[src/rtl/json_uart_parser_if.sv]
// json_uart_parser_if
// Byte stream handshake between the UART receiver and the JSON parser.
//   uart_data  : received byte (source -> parser)
//   uart_valid : uart_data holds a byte (source -> parser)
//   uart_ready : parser can take a byte this cycle (parser -> source)
// A byte is consumed on a rising edge where uart_valid && uart_ready.
interface json_uart_parser_if;
  logic [7:0] uart_data;
  logic       uart_valid;
  logic       uart_ready;

  modport master (output uart_data, output uart_valid, input uart_ready);
  modport slave  (input uart_data, input uart_valid, output uart_ready);
endinterface

[src/rtl/json_uart_parser.sv]
// json_uart_parser
// Parses motor frames {"T":<uint>,"L":<num>,"R":<num>}<LF> from a UART byte
// stream and commits the decoded fields atomically when the LF arrives.
// Ports:
//   clk, rst_n   : clock, asynchronous active-low reset
//   uart         : byte stream in (slave side of json_uart_parser_if)
//   t_value      : last committed T field
//   left_speed   : last committed L field, signed milli-units
//   right_speed  : last committed R field, signed milli-units
//   motor_cmd    : one-hot command decoded from the last committed L/R pair
//   frame_valid  : one-cycle pulse when a frame is committed
//   frame_error  : one-cycle pulse when a frame is aborted
module json_uart_parser #(
  parameter int TIMEOUT_CYCLES = 50000
) (
  input  logic                clk,
  input  logic                rst_n,
  json_uart_parser_if.slave   uart,
  output logic [7:0]          t_value,
  output logic signed [15:0]  left_speed,
  output logic signed [15:0]  right_speed,
  output logic [4:0]          motor_cmd,
  output logic                frame_valid,
  output logic                frame_error
);
  localparam int TMR_W = $clog2(TIMEOUT_CYCLES + 1);

  localparam logic [7:0] CH_LBRACE = 8'h7B;
  localparam logic [7:0] CH_RBRACE = 8'h7D;
  localparam logic [7:0] CH_QUOTE  = 8'h22;
  localparam logic [7:0] CH_COLON  = 8'h3A;
  localparam logic [7:0] CH_COMMA  = 8'h2C;
  localparam logic [7:0] CH_MINUS  = 8'h2D;
  localparam logic [7:0] CH_POINT  = 8'h2E;
  localparam logic [7:0] CH_LF     = 8'h0A;

  localparam logic [1:0] FLD_T = 2'd0;
  localparam logic [1:0] FLD_L = 2'd1;
  localparam logic [1:0] FLD_R = 2'd2;

  typedef enum logic [2:0] {
    ST_IDLE = 3'd0, ST_EXP_LIT = 3'd1, ST_T_NUM = 3'd2, ST_SIGN_OR_INT = 3'd3,
    ST_POINT = 3'd4, ST_FRAC = 3'd5, ST_SEP = 3'd6, ST_EOL = 3'd7
  } state_t;

  state_t             state_r, state_nxt_s;
  logic               ready_r;
  logic [1:0]         field_r, lit_idx_r, cnt_r;
  logic               neg_r;
  logic [13:0]        mag_r;
  logic [7:0]         t_acc_r;
  logic [15:0]        sh_l_r, sh_r_r;
  logic [TMR_W-1:0]   timer_r;

  logic               acc_s, timeout_s, is_digit_s, sep_ok_s, bad_s;
  logic [3:0]         digit_s;
  logic [11:0]        t_calc_s;
  logic [13:0]        frac_add_s;
  logic [7:0]         lit_exp_s;
  logic [15:0]        sep_val_s;
  logic [4:0]         cmd_nxt_s;
  logic               start_s, lit_adv_s, t_dig_s, neg_set_s, int_dig_s, frac_dig_s, sep_s, commit_s, err_s;

  function automatic logic [4:0] motor_decode(input logic [15:0] l, input logic [15:0] r);
    logic [4:0] cmd;
    if (l == 16'd0 && r == 16'd0) begin
      cmd = 5'b00001;
    end else if (l == 16'd100 && r == 16'd100) begin
      cmd = 5'b00010;
    end else if (l == 16'd0 && r == 16'd50) begin
      cmd = 5'b00100;
    end else if (l == 16'd50 && r == 16'd0) begin
      cmd = 5'b01000;
    end else if (l == 16'hFFCE && r == 16'd50) begin
      cmd = 5'b10000;
    end else begin
      cmd = 5'b00000;
    end
    return cmd;
  endfunction

  assign uart.uart_ready = ready_r;
  assign acc_s      = uart.uart_valid && ready_r;
  assign timeout_s  = (state_r != ST_IDLE) && !acc_s && (timer_r == TMR_W'(TIMEOUT_CYCLES - 1));
  assign is_digit_s = (uart.uart_data >= 8'h30) && (uart.uart_data <= 8'h39);
  assign digit_s    = uart.uart_data[3:0];
  assign t_calc_s   = {4'd0, t_acc_r} * 12'd10 + {8'd0, digit_s};
  // The R field is closed by '}', the others by ','.
  assign sep_ok_s   = (field_r == FLD_R) ? (uart.uart_data == CH_RBRACE) : (uart.uart_data == CH_COMMA);
  assign sep_val_s  = neg_r ? (16'd0 - {2'b00, mag_r}) : {2'b00, mag_r};

  // Literal byte expected at the current index and weight of the next fraction digit
  always_comb begin
    lit_exp_s  = CH_QUOTE;
    frac_add_s = 14'd0;
    case (lit_idx_r)
      2'd0:    lit_exp_s = CH_QUOTE;
      2'd1:    lit_exp_s = (field_r == FLD_T) ? 8'h54 : ((field_r == FLD_L) ? 8'h4C : 8'h52);
      2'd2:    lit_exp_s = CH_QUOTE;
      default: lit_exp_s = CH_COLON;
    endcase
    // Weighting by position zero-pads short fractions (".05" -> 50).
    case (cnt_r)
      2'd0:    frac_add_s = {10'd0, digit_s} * 14'd100;
      2'd1:    frac_add_s = {10'd0, digit_s} * 14'd10;
      2'd2:    frac_add_s = {10'd0, digit_s};
      default: frac_add_s = 14'd0;
    endcase
  end

  // State register
  always_ff @(posedge clk or negedge rst_n) begin
    if (!rst_n) begin
      state_r <= ST_IDLE;
    end else begin
      state_r <= state_nxt_s;
    end
  end

  // Next-state and datapath-action decode for the accepted byte
  always_comb begin
    state_nxt_s = state_r;
    start_s = 1'b0; lit_adv_s = 1'b0; t_dig_s = 1'b0; neg_set_s = 1'b0;
    int_dig_s = 1'b0; frac_dig_s = 1'b0; sep_s = 1'b0; commit_s = 1'b0;
    err_s = 1'b0; bad_s = 1'b0;
    if (timeout_s) begin
      err_s = 1'b1;
      state_nxt_s = ST_IDLE;
    end else if (acc_s) begin
      case (state_r)
        ST_IDLE: begin
          if (uart.uart_data == CH_LBRACE) begin
            start_s = 1'b1;
            state_nxt_s = ST_EXP_LIT;
          end else begin
            state_nxt_s = ST_IDLE;
          end
        end
        ST_EXP_LIT: begin
          if (uart.uart_data == lit_exp_s) begin
            lit_adv_s = 1'b1; // 2-bit index wraps to 0 after the colon
            if (lit_idx_r == 2'd3) begin
              state_nxt_s = (field_r == FLD_T) ? ST_T_NUM : ST_SIGN_OR_INT;
            end else begin
              state_nxt_s = ST_EXP_LIT;
            end
          end else begin
            bad_s = 1'b1;
          end
        end
        ST_T_NUM: begin
          if (is_digit_s && cnt_r < 2'd3 && t_calc_s <= 12'd255) begin
            t_dig_s = 1'b1;
            state_nxt_s = (cnt_r == 2'd2) ? ST_SEP : ST_T_NUM;
          end else if (sep_ok_s && cnt_r != 2'd0) begin
            sep_s = 1'b1;
            state_nxt_s = ST_EXP_LIT;
          end else begin
            bad_s = 1'b1;
          end
        end
        ST_SIGN_OR_INT: begin
          if (uart.uart_data == CH_MINUS && !neg_r) begin
            neg_set_s = 1'b1;
          end else if (is_digit_s) begin
            int_dig_s = 1'b1;
            state_nxt_s = ST_POINT;
          end else begin
            bad_s = 1'b1;
          end
        end
        ST_POINT: begin
          if (uart.uart_data == CH_POINT) begin
            state_nxt_s = ST_FRAC;
          end else begin
            bad_s = 1'b1;
          end
        end
        ST_FRAC: begin
          // Third digit moves to SEP, so a fourth digit is rejected there.
          if (is_digit_s && cnt_r < 2'd3) begin
            frac_dig_s = 1'b1;
            state_nxt_s = (cnt_r == 2'd2) ? ST_SEP : ST_FRAC;
          end else if (sep_ok_s && cnt_r != 2'd0) begin
            sep_s = 1'b1;
            state_nxt_s = (field_r == FLD_R) ? ST_EOL : ST_EXP_LIT;
          end else begin
            bad_s = 1'b1;
          end
        end
        ST_SEP: begin
          if (sep_ok_s) begin
            sep_s = 1'b1;
            state_nxt_s = (field_r == FLD_R) ? ST_EOL : ST_EXP_LIT;
          end else begin
            bad_s = 1'b1;
          end
        end
        ST_EOL: begin
          if (uart.uart_data == CH_LF) begin
            commit_s = 1'b1;
            state_nxt_s = ST_IDLE;
          end else begin
            bad_s = 1'b1;
          end
        end
        default: begin
          state_nxt_s = ST_IDLE;
        end
      endcase
      // A '{' that breaks a frame also opens the next one.
      if (bad_s) begin
        err_s = 1'b1;
        if (uart.uart_data == CH_LBRACE) begin
          start_s = 1'b1;
          state_nxt_s = ST_EXP_LIT;
        end else begin
          state_nxt_s = ST_IDLE;
        end
      end else begin
        err_s = 1'b0;
      end
    end else begin
      state_nxt_s = state_r;
    end
  end

  // Output decode: command implied by the shadow speed pair
  always_comb begin
    cmd_nxt_s = motor_decode(sh_l_r, sh_r_r);
  end

  // Field accumulators and shadow registers for the frame in progress
  always_ff @(posedge clk or negedge rst_n) begin
    if (!rst_n) begin
      field_r <= FLD_T; lit_idx_r <= 2'd0; cnt_r <= 2'd0; neg_r <= 1'b0;
      mag_r <= 14'd0; t_acc_r <= 8'd0; sh_l_r <= 16'd0; sh_r_r <= 16'd0;
    end else if (start_s) begin
      field_r <= FLD_T; lit_idx_r <= 2'd0; cnt_r <= 2'd0; neg_r <= 1'b0;
      mag_r <= 14'd0; t_acc_r <= 8'd0;
    end else if (lit_adv_s) begin
      lit_idx_r <= lit_idx_r + 2'd1;
    end else if (t_dig_s) begin
      t_acc_r <= t_calc_s[7:0];
      cnt_r   <= cnt_r + 2'd1;
    end else if (neg_set_s) begin
      neg_r <= 1'b1;
    end else if (int_dig_s) begin
      mag_r <= {10'd0, digit_s} * 14'd1000;
      cnt_r <= 2'd0;
    end else if (frac_dig_s) begin
      mag_r <= mag_r + frac_add_s;
      cnt_r <= cnt_r + 2'd1;
    end else if (sep_s) begin
      case (field_r)
        FLD_L:   sh_l_r <= sep_val_s;
        FLD_R:   sh_r_r <= sep_val_s;
        default: sh_l_r <= sh_l_r; // T is already held in t_acc_r
      endcase
      field_r <= field_r + 2'd1;
      lit_idx_r <= 2'd0; cnt_r <= 2'd0; neg_r <= 1'b0; mag_r <= 14'd0;
    end else begin
      cnt_r <= cnt_r;
    end
  end

  // Inter-byte timeout counter, active only inside a frame
  always_ff @(posedge clk or negedge rst_n) begin
    if (!rst_n) begin
      timer_r <= '0;
    end else if (state_r == ST_IDLE || acc_s || timeout_s) begin
      timer_r <= '0;
    end else begin
      timer_r <= timer_r + 1'b1;
    end
  end

  // Registered outputs: ready, pulses and committed frame fields
  always_ff @(posedge clk or negedge rst_n) begin
    if (!rst_n) begin
      ready_r <= 1'b0; frame_valid <= 1'b0; frame_error <= 1'b0;
      t_value <= 8'd0; left_speed <= 16'sd0; right_speed <= 16'sd0; motor_cmd <= 5'b00001;
    end else begin
      ready_r     <= 1'b1;
      frame_valid <= commit_s;
      frame_error <= err_s;
      if (commit_s) begin
        t_value     <= t_acc_r;
        left_speed  <= sh_l_r;
        right_speed <= sh_r_r;
        motor_cmd   <= cmd_nxt_s;
      end
    end
  end
endmodule

[src/flat_wrapper.sv]
// flat-port wrapper written by rule: the top's interface ports become plain ports
module json_uart_parser_flat 
#(
  parameter int TIMEOUT_CYCLES = 50000
)
  (clk, rst_n, t_value, left_speed, right_speed, motor_cmd, frame_valid, frame_error, uart_uart_data, uart_uart_valid, uart_uart_ready);
  json_uart_parser_if uart_i ();
  input  logic clk;
  input  logic rst_n;
  output logic [7:0] t_value;
  output logic signed [15:0] left_speed;
  output logic signed [15:0] right_speed;
  output logic [4:0] motor_cmd;
  output logic frame_valid;
  output logic frame_error;
  input wire logic [$bits(uart_i.uart_data)-1:0] uart_uart_data;
  input wire logic [$bits(uart_i.uart_valid)-1:0] uart_uart_valid;
  output wire logic [$bits(uart_i.uart_ready)-1:0] uart_uart_ready;
  assign uart_i.uart_data = uart_uart_data;
  assign uart_i.uart_valid = uart_uart_valid;
  assign uart_uart_ready = uart_i.uart_ready;
  json_uart_parser #(.TIMEOUT_CYCLES(TIMEOUT_CYCLES)) u_core (.clk(clk), .rst_n(rst_n), .uart(uart_i), .t_value(t_value), .left_speed(left_speed), .right_speed(right_speed), .motor_cmd(motor_cmd), .frame_valid(frame_valid), .frame_error(frame_error));
endmodule
[config.mk]
export PLATFORM = asap7
export DESIGN_NAME = json_uart_parser_flat
export DESIGN_NICKNAME = d
export VERILOG_FILES = /design/src/rtl/json_uart_parser_if.sv /design/src/rtl/json_uart_parser.sv /design/src/flat_wrapper.sv
export SDC_FILE = /design/constraint.sdc
export NUM_CORES = 1
export LEC_CHECK = 0
export BUFFER_PORTS_ARGS = -buffer_cell BUFx2_ASAP7_75t_R
export CAP_MARGIN = 20
export CORE_UTILIZATION = 45
export CORNER = TC
export CTS_BUF_LIST = BUFx8_ASAP7_75t_R
export DETAILED_ROUTE_END_ITERATION = 16
export PLACE_DENSITY = 0.73
export SLEW_MARGIN = 20
export SYNTH_ARGS = -nofsm -noshare
export SYNTH_HDL_FRONTEND = slang
export SYNTH_SLANG_ARGS = --single-unit
[constraint.sdc]
# times in ps, capacitances in fF
create_clock -name clk -period 1230 [get_ports clk]
set_input_delay 184.5 -clock clk [delete_from_list [all_inputs] [get_ports clk]]
set_output_delay 184.5 -clock clk [all_outputs]
set_load 0.5 [all_outputs]
; ---- Yosys cells after proc, flatten, opt, wreduce, memory -nomap -nowiden
; Cells that the tools add are included.
[word_totals]
reg_bits = 128
elab_cells = 249
input_bits = 11
out_inout_bits = 48
[classes]
bitwise_logic = 6
n_mul = 4
n_eq_ne = 47
n_reduce_logical = 42
mux = 122
order_cmp = 4
n_addsub = 7
[ops]
columns = op, n
row1 = $mux W14, 7
row2 = $mux W1, 61
row3 = $mux W3, 16
row4 = $mux W2, 21
row5 = $pmux W11 S3, 1
row6 = $eq A16 B16 Y1 const B, 2
row7 = $eq A16 B6 Y1 const B, 2
row8 = $eq A16 B7 Y1 const B, 2
row9 = $logic_not A16 Y1, 2
row10 = $mux W16, 2
row11 = $mux W8, 4
row12 = $mux W5, 6
row13 = $eq A8 B6 Y1 const B, 3
row14 = $pmux W3 S8, 1
row15 = $ne A3 B1 Y1 const B, 7
row16 = $ne A4 B1 Y1 const B, 5
row17 = $add A16 B1 Y16 const B, 1
row18 = $eq A8 B7 Y1 const B, 2
row19 = $pmux W8 S2, 1
row20 = $reduce_and A8 Y1, 2
row21 = $sub A1 B14 Y15 const A, 1
row22 = $add A14 B11 Y14, 1
row23 = $logic_and A1 B1 Y1, 13
row24 = $add A12 B4 Y12, 1
row25 = 37 further kinds, 68

; ---- Depth between registers and ports, before layout
; Gate-level depths: netlist (run 1).
[logic_depth]
word_depth = 15
ltp_mapped = 16
mapped_depth_nobuf = 15

; ---- Worst setup path after synthesis (run 1)
; Ideal clock, no wire load.
[synth_path]
path_kind = input port to flip-flop
startpoint = in uart_uart_data[0]
endpoint = reg u_core.mag_r[11]
setup_time_ps = 27.8
t_required_ps = 1202.2
path_stages = 16
slack_ps = 564.6
n_path_buf = 2
t_arrival_ps = 637.6
path_cell_list = BUFx3 > BUFx3 > NAND2x1 > MAJx2 > OA22x2 > FAx1 > OR4x1 > OA211x2 > OA21x2 > OA21x2 > OA211x2 > AO21x1 > MAJx2 > MAJx2 > AO21x1 > AOI22x1
[synth_via]
elab_chain_len = 13
word_cells_on_any_way = 79
classes_between = add/sub (2) / mul (3) / order compare (3) / eq/ne (10) / mux (54) / reduce/logical (7)
[synth_rtl]
columns = item, line_no
row1 = from (decl), flat_wrapper.sv:16  ; input wire logic [$bits(uart_i.uart_data)-1:0] uart_uart_data;
row2 = "parallel branches: the longest is 13 deep, another holds $add A14 B11 Y14", -
row3 = to (signal assigned), json_uart_parser.sv:249  ; mag_r <= {10'd0, digit_s} * 14'd1000;
row4 = to (signal assigned), json_uart_parser.sv:252  ; mag_r <= mag_r + frac_add_s;
row5 = to (decl), json_uart_parser.sv:50  ; logic [13:0] mag_r;
; Parallel ways; which one is timed is not known. The select of a mux whose other input is x is not followed.
; A chain may end at the register's enable or synchronous reset.

; ---- Worst setup path after layout (run 1)
[layout_path]
startpoint = in uart_uart_data[1]
endpoint = reg u_core.mag_r[13]
; The elaborated chain is that of the path after synthesis.

==> results.txt, run 1 <==
gr usage total: 0.0851
top_reg_cell synth: DFFASRHQNx1
depth of the worst register-to-register path: 15
CP max FO: 21
worst setup margin: 554 ps
htree depth: 4
FMAX: 1480 MHz
initial drt markers: 222
RSZ-0062 raised after global routing: no
Compound-Gate Fraction of Synth Area: 0.216
Die X: 18.3 um
hold path depth: 1
Layout area overhead: 12.4%
kind of end point of the critical path: flop
worst skew pair latency: 63 ps
maximum clock path buffer count: 2
arrival time worst endpoint: 730 ps
post-DP HPWL: 1740 um
hold buffer count at cts: 0
n_diodes: 0
most common cell in the netlist: DFFASRHQNx1
vias in the first global route: 7610
Final Hold Fails: 0
port bufs: 58
Routed M3 length: 1210 um
WL/cell: 2.02 um
yosys warns: 1
Yosys top cell by area: DFFASRHQNx1
Root Driver: BUFx8
simple-gate area share of the yosys netlist: 0.237
Final ANT Viol Nets: 0
Post-Syn Area: 120 um2
wl on M2: 916 um
Ports: 59
Filler cells: 1376
Routed WL: 2390 um
Cell Pwr Density: 1630 nW/um2
Starting Density: 0.455
Total Nets Final: 1063
Mapped Cells: 897
Leakage: 115 nW
worst slew pin tran: 242 ps
largest net degree at the start of global routing: 74
ys async rst share: 1.00
Synth area leaders: DFFASRHQNx1 (39%), OA21x2 (8.3%), NAND2x1 (7.0%), XNOR2x2 (4.5%), AO21x1 (4.1%)
WP data required: 1285 ps
Setup Skew: 4.39 ps
VDD IR max: 1.18 mV
DP Worst Slack: 500 ps
CTS tree: built
worst reg2reg path endpoint: u_core.mag_r[13]
Seq/Total Area, Yosys: 0.391
DRT Pass-1 Iters: 4
FF-to-FF setup slack: 580 ps
DR WL M4: 225 um
Post-synth top cells: DFFASRHQNx1 (124), INVx1 (109), OA21x2 (98)
Resize count post-CTS: 0
via density per instance: 7.26
crit path capture: u_core.mag_r[13]
Site Rows: 60
Sink Count: 124
grt ovf: 0
Die Area: 336 um2
max-cap violations: 0
Synth Register Bits: 124
Critical Path Start Type: primary input
max-slew violations: 0
total negative slack: 0 ps
share of cells above drive strength 1: 0.308
Max-slew headroom: 0.244
Distinct cells, synth: 41
clk slew on worst S/H paths: 16 ps
vias: 8569
Worst R2R Start: u_core.cnt_r[1]
RD Place Congestion: 0.557
Die H: 18.3 um
setup violators final: 0
Final min period: 676 ps
status: finished clean
Core Region: 264 um2
critical path type: in2reg
largest family of logic cells by synthesized area: simple AND/OR/NAND/NOR gates
Avg Cell Area, Syn: 0.134 um2
Final Cycle Share: 0.549
HP Class: reg2reg
first-pass GRT wire length: 3800 um
XOR/XNOR share of the synthesized area: 0.0615
Post-CTS Repair Setup Buffers: 0
worst setup path start: uart_uart_data[1]
DRC errors left: 0
adder-cell share of the synthesized area: 0.0183
CTS Buf Count: 17
post-synth top area share: 0.391
## cell families after synthesis
kind of cell               Yosys count
and+or+nand+nor                    306
AOI/OAI and AO/OA                  240
buffers and inverters              166
DFF                                124
xor gates and xnor gates            46
adders and majority gates           14
other                                1
## cell usage in the layout (no fill, tap or decap), drive strengths merged
cell type / instances
AND2: 37
AND3: 48
AND4: 18
AND5: 14
AO21: 56
AO22: 4
AO221: 3
AO222: 1
AO31: 1
AO32: 12
AOI21: 7
AOI211: 3
AOI22: 5
BUF: 81
CKINVDC: 2
DFFASRHQN: 124
FA: 5
INV: 122
MAJ: 9
NAND2: 96
NAND3: 3
NOR2: 25
NOR3: 4
OA21: 98
OA211: 21
OA22: 1
OA31: 2
OA33: 2
OAI21: 20
OAI22: 4
OR2: 12
OR3: 33
OR4: 10
OR5: 6
TIEHI: 125
XNOR2: 34
XOR2: 12
## layout make-up
type / instances / area (um2) / share of cell area
sequential: 124 / 47.0 / 0.348
tap: 120 / 3.50 / 0.0259
clock buffer: 19 / 3.32 / 0.0246
multi-input combinational: 606 / 64.0 / 0.474
inverter: 111 / 4.90 / 0.0363
tie: 125 / 5.47 / 0.0405
clock inverter: 13 / 1.75 / 0.0130
timing repair buffer: 62 / 5.06 / 0.0375
## where the power goes
group | switching, mW | total, mW | internal [mW]
clock | 0.0552 | 0.114 | 0.0586
sequential | 0.00252 | 0.0800 | 0.0775
combinational | 0.0161 | 0.0268 | 0.0106
total | 0.0738 | 0.221 | 0.147
## metal layers
layer	global-route usage	vias to the layer above	part of all wire
M1	-	3232	-
M2	0.206	4783	0.38
M3	0.174	518	0.51
M4	0.0200	36	0.094
M5	0.0154	0	0.014
M6	0	0	0
M7	0	-	0
## metrics by stage
step | total power, mW | cell area (um2) | hold WS, ps | cells | utilization
3_5_place_dp | 0.108 | 129 | 56.9 | 1146 | 0.489
2_1_floorplan | 0.104 | 126 | 54.8 | 1021 | -
4_1_cts | 0.221 | 134 | 56.4 | 1178 | 0.509
5_1_grt | 0.227 | 135 | 57.5 | 1180 | 0.511
3_3_place_gp | 0.108 | 129 | 57.0 | 1146 | 0.489
6_report | 0.221 | 135 | 56.3 | 1180 | 0.511
## worst min-delay path by stage
| stage | from | to |
|---|---|---|
| after detailed placement | u_core.motor_cmd[4] | u_core.motor_cmd[4] |
| after floorplan | u_core.motor_cmd[4] | u_core.motor_cmd[4] |
| after CTS | u_core.motor_cmd[4] | u_core.motor_cmd[4] |
| after global routing | u_core.motor_cmd[4] | u_core.motor_cmd[4] |
| final | u_core.motor_cmd[4] | u_core.motor_cmd[4] |
| after global placement | u_core.motor_cmd[4] | u_core.motor_cmd[4] |
## registers in the layout (all words and copies together) (netlist names), 2 cells and up
| name | count |
|---|---|
| u_core.t_acc_r | 8 |
| u_core.t_value | 8 |
| u_core.motor_cmd | 5 |
| u_core.sh_l_r | 15 |
| u_core.left_speed | 15 |
| u_core.field_r | 2 |
| u_core.mag_r | 14 |
| u_core.state_r | 3 |
| u_core.sh_r_r | 15 |
| u_core.cnt_r | 2 |
| u_core.lit_idx_r | 2 |
| u_core.right_speed | 15 |
| u_core.timer_r | 16 |
## worst max-delay path, cell delays in order
cell,delay (ps)
BUFx2,39
INVx1,71
MAJx2,45
OA22x2,26
FAx1,37
OR4x1,45
OA211x2,36
OA21x2,26
OA21x2,25
OA211x2,31
AO21x1,27
MAJx2,30
MAJx2,37
AO21x1,25
OA211x2,36
Note: power is estimated with default switching activity, not from simulation.
==> inputs of run 2 (changes only) <==
PLACE_DENSITY = 0.76   (was 0.73)
clock period = 570 ps   (was 1230 ps; I/O delays follow)
==> run 2 against run 1 <==
- setup slack lost 510 ps
- clock power rose by 110%
- clock-buffer cell count down 2
- critical path type is now reg2reg
- critical endpoint unchanged
- largest power group unchanged
==> results.txt, run 2 (synthesized netlist as in run 1, its figures left out) <==
first-pass GRT wire length: 3890 um (+2.4%)
vias in the first global route: 7867 (+3.4%)
Post-CTS Repair Setup Buffers: 0 (unchanged)
worst skew pair latency: 64 ps (about the same)
RSZ-0062 raised after global routing: no
WP data required: 626 ps (-659 ps)
Total Nets Final: 1090 (+2.5%)
kind of end point of the critical path: flop
share of cells above drive strength 1: 0.326 (+0.0181)
commonest non-fill, non-tap cell in the layout: TIEHIx1
Int Pwr: 308 uW (+110%)
Core Region: 264 um2 (unchanged)
Reg power frac: 0.358 (-0.005)
Critical Path Start Type: flop
Resize count post-CTS: 0 (unchanged)
cell family with most CP delay: compound AO/OA/AOI/OAI gates
grt ovf: 0 (unchanged)
max-slew violations: 0 (unchanged)
Worst path slowest cell: DFFASRHQNx1
worst slew pin tran: 226 ps (-15.6 ps)
CP max stage delay: 94 ps (+23 ps)
worst setup margin: 39.9 ps (-515 ps)
Die Area: 336 um2 (unchanged)
initial drt markers: 235 (+5.9%)
total negative slack: 0 ps (unchanged)
most frequent cells in the layout: TIEHIx1 (125), DFFASRHQNx1 (124), INVx1 (108)
FF-to-FF setup slack: 40 ps (-540 ps)
max-cap violations: 0 (unchanged)
P_sw: 167 uW (+130%)
FMAX: 1890 MHz
Max-slew headroom: 0.293 (+0.0486)
Final ANT Viol Nets: 0 (unchanged)
Site Rows: 60 (unchanged)
Filler cells: 1370 (-0.44%)
Comb pwr share: 0.130 (+0.009)
CP max FO: 9 (-57%)
max reg flops: 16 (unchanged)
maximum clock path buffer count: 2 (unchanged)
Final Hold Fails: 0 (unchanged)
port bufs: 58 (unchanged)
worst reg2reg path endpoint: u_core.mag_r[13]
htree depth: 4 (unchanged)
via density per instance: 7.22 (-0.55%)
Die X: 18.3 um (unchanged)
Routed M3 length: 1170 um (-3.3%)
Routed WL: 2410 um (+0.80%)
Final Cycle Share: 0.930
RD Place Congestion: 0.598 (+7.4%)
Ports: 59 (unchanged)
Final min period: 530 ps
status: finished clean
gr usage total: 0.0872 (+0.00208)
n_diodes: 0 (unchanged)
Layout area overhead: 14.5%
DR WL M4: 245 um (+8.9%)
Sw Share: 0.351 (+0.0162)
CP cell instances: AND2x2, AO21x1, AOI22x1, FAx1, OR4x1, OA211x2, OA21x2, OA21x2, OA211x2, AO21x1, MAJx2, MAJx2, AO21x1, OA211x2
Leakage: 119 nW (+3.6%)
Biggest register: u_core.timer_r
HP Class: in2async
setup violators final: 0 (unchanged)
VDD IR max: 1.52 mV (+29%)
Die H: 18.3 um (unchanged)
Root Driver: BUFx8
depth of the worst register-to-register path: 14 (-1)
wl on M2: 919 um (+0.33%)
clock share of power: 0.513 (-0.003)
arrival time worst endpoint: 586 ps (-144 ps)
Setup Skew: 5.35 ps (+0.959 ps)
vias: 8717 (+1.7%)
Cell Pwr Density: 3450 nW/um2 (+110%)
largest net degree at the start of global routing: 65 (-12%)
Worst R2R Start: u_core.cnt_r[0]
Starting Density: 0.455 (unchanged)
CTS Buf Count: 17 (unchanged)
hold buffer count at cts: 0 (unchanged)
CTS tree: built
Sink Count: 124 (unchanged)
DRC errors left: 0 (unchanged)
critical path type: reg2reg
clk slew on worst S/H paths: 18 ps (+2 ps)
DRT Pass-1 Iters: 4 (unchanged)
highest routed layer: M6
CP bufs+invs: 0 (-2)
DP Worst Slack: 29.7 ps (-470 ps)
post-DP HPWL: 1810 um (+3.8%)
WL/cell: 1.99 um (-1.5%)
run 2: cell type report:
type                    count  area [um2]  share of cell area
well taps                 120        3.50              0.0254
inverters                 111        4.90              0.0356
clock inverters            15        2.64              0.0192
multi-input cells         606        64.0               0.465
tie cells                 125        5.47              0.0397
repair buffers             89        7.07              0.0514
clock buffers              17        2.97              0.0216
flip-flops and latches    124        47.0               0.342
run 2: worst max-delay path by stage:
stage	depth (start not counted)	slack, ps	startpoint	to
floorplan	16	4	uart_uart_data[0]	u_core.mag_r[11]
global placement	15	34	uart_uart_data[0]	u_core.mag_r[13]
detailed placement	15	30	uart_uart_data[0]	u_core.mag_r[13]
CTS	14	43	u_core.cnt_r[0]	u_core.mag_r[13]
global route	15	30	u_core.mag_r[0]	u_core.mag_r[13]
finish	14	40	u_core.cnt_r[0]	u_core.mag_r[13]
run 2: per-layer routing:
layer,track usage,vias to the layer above
M1,-,3285
M2,0.215,4836
M3,0.169,536
M4,0.0213,58
M5,0.0243,2
M6,0,0
M7,0,-
run 2: power by group through the flow:
stage | sequential [mW] | clock [mW] | combinational (mW)
6_report | 0.170 | 0.244 | 0.0616
5_1_grt | 0.170 | 0.254 | 0.0650
4_1_cts | 0.170 | 0.246 | 0.0611
3_5_place_dp | 0.174 | 0 | 0.0609
3_3_place_gp | 0.174 | 0 | 0.0605
2_1_floorplan | 0.173 | 0 | 0.0503
run 2: per-stage QoR:
step           total power [mW]  cell area [um2]  cells  hold slack [ps]   util
6_report                  0.475              138   1207             45.9  0.521
5_1_grt                   0.489              138   1207             51.9  0.521
4_1_cts                   0.477              138   1207             52.1  0.521
3_5_place_dp              0.235              132   1175             58.3  0.500
3_3_place_gp              0.235              132   1175             56.9  0.500
2_1_floorplan             0.223              126   1021             54.8      -
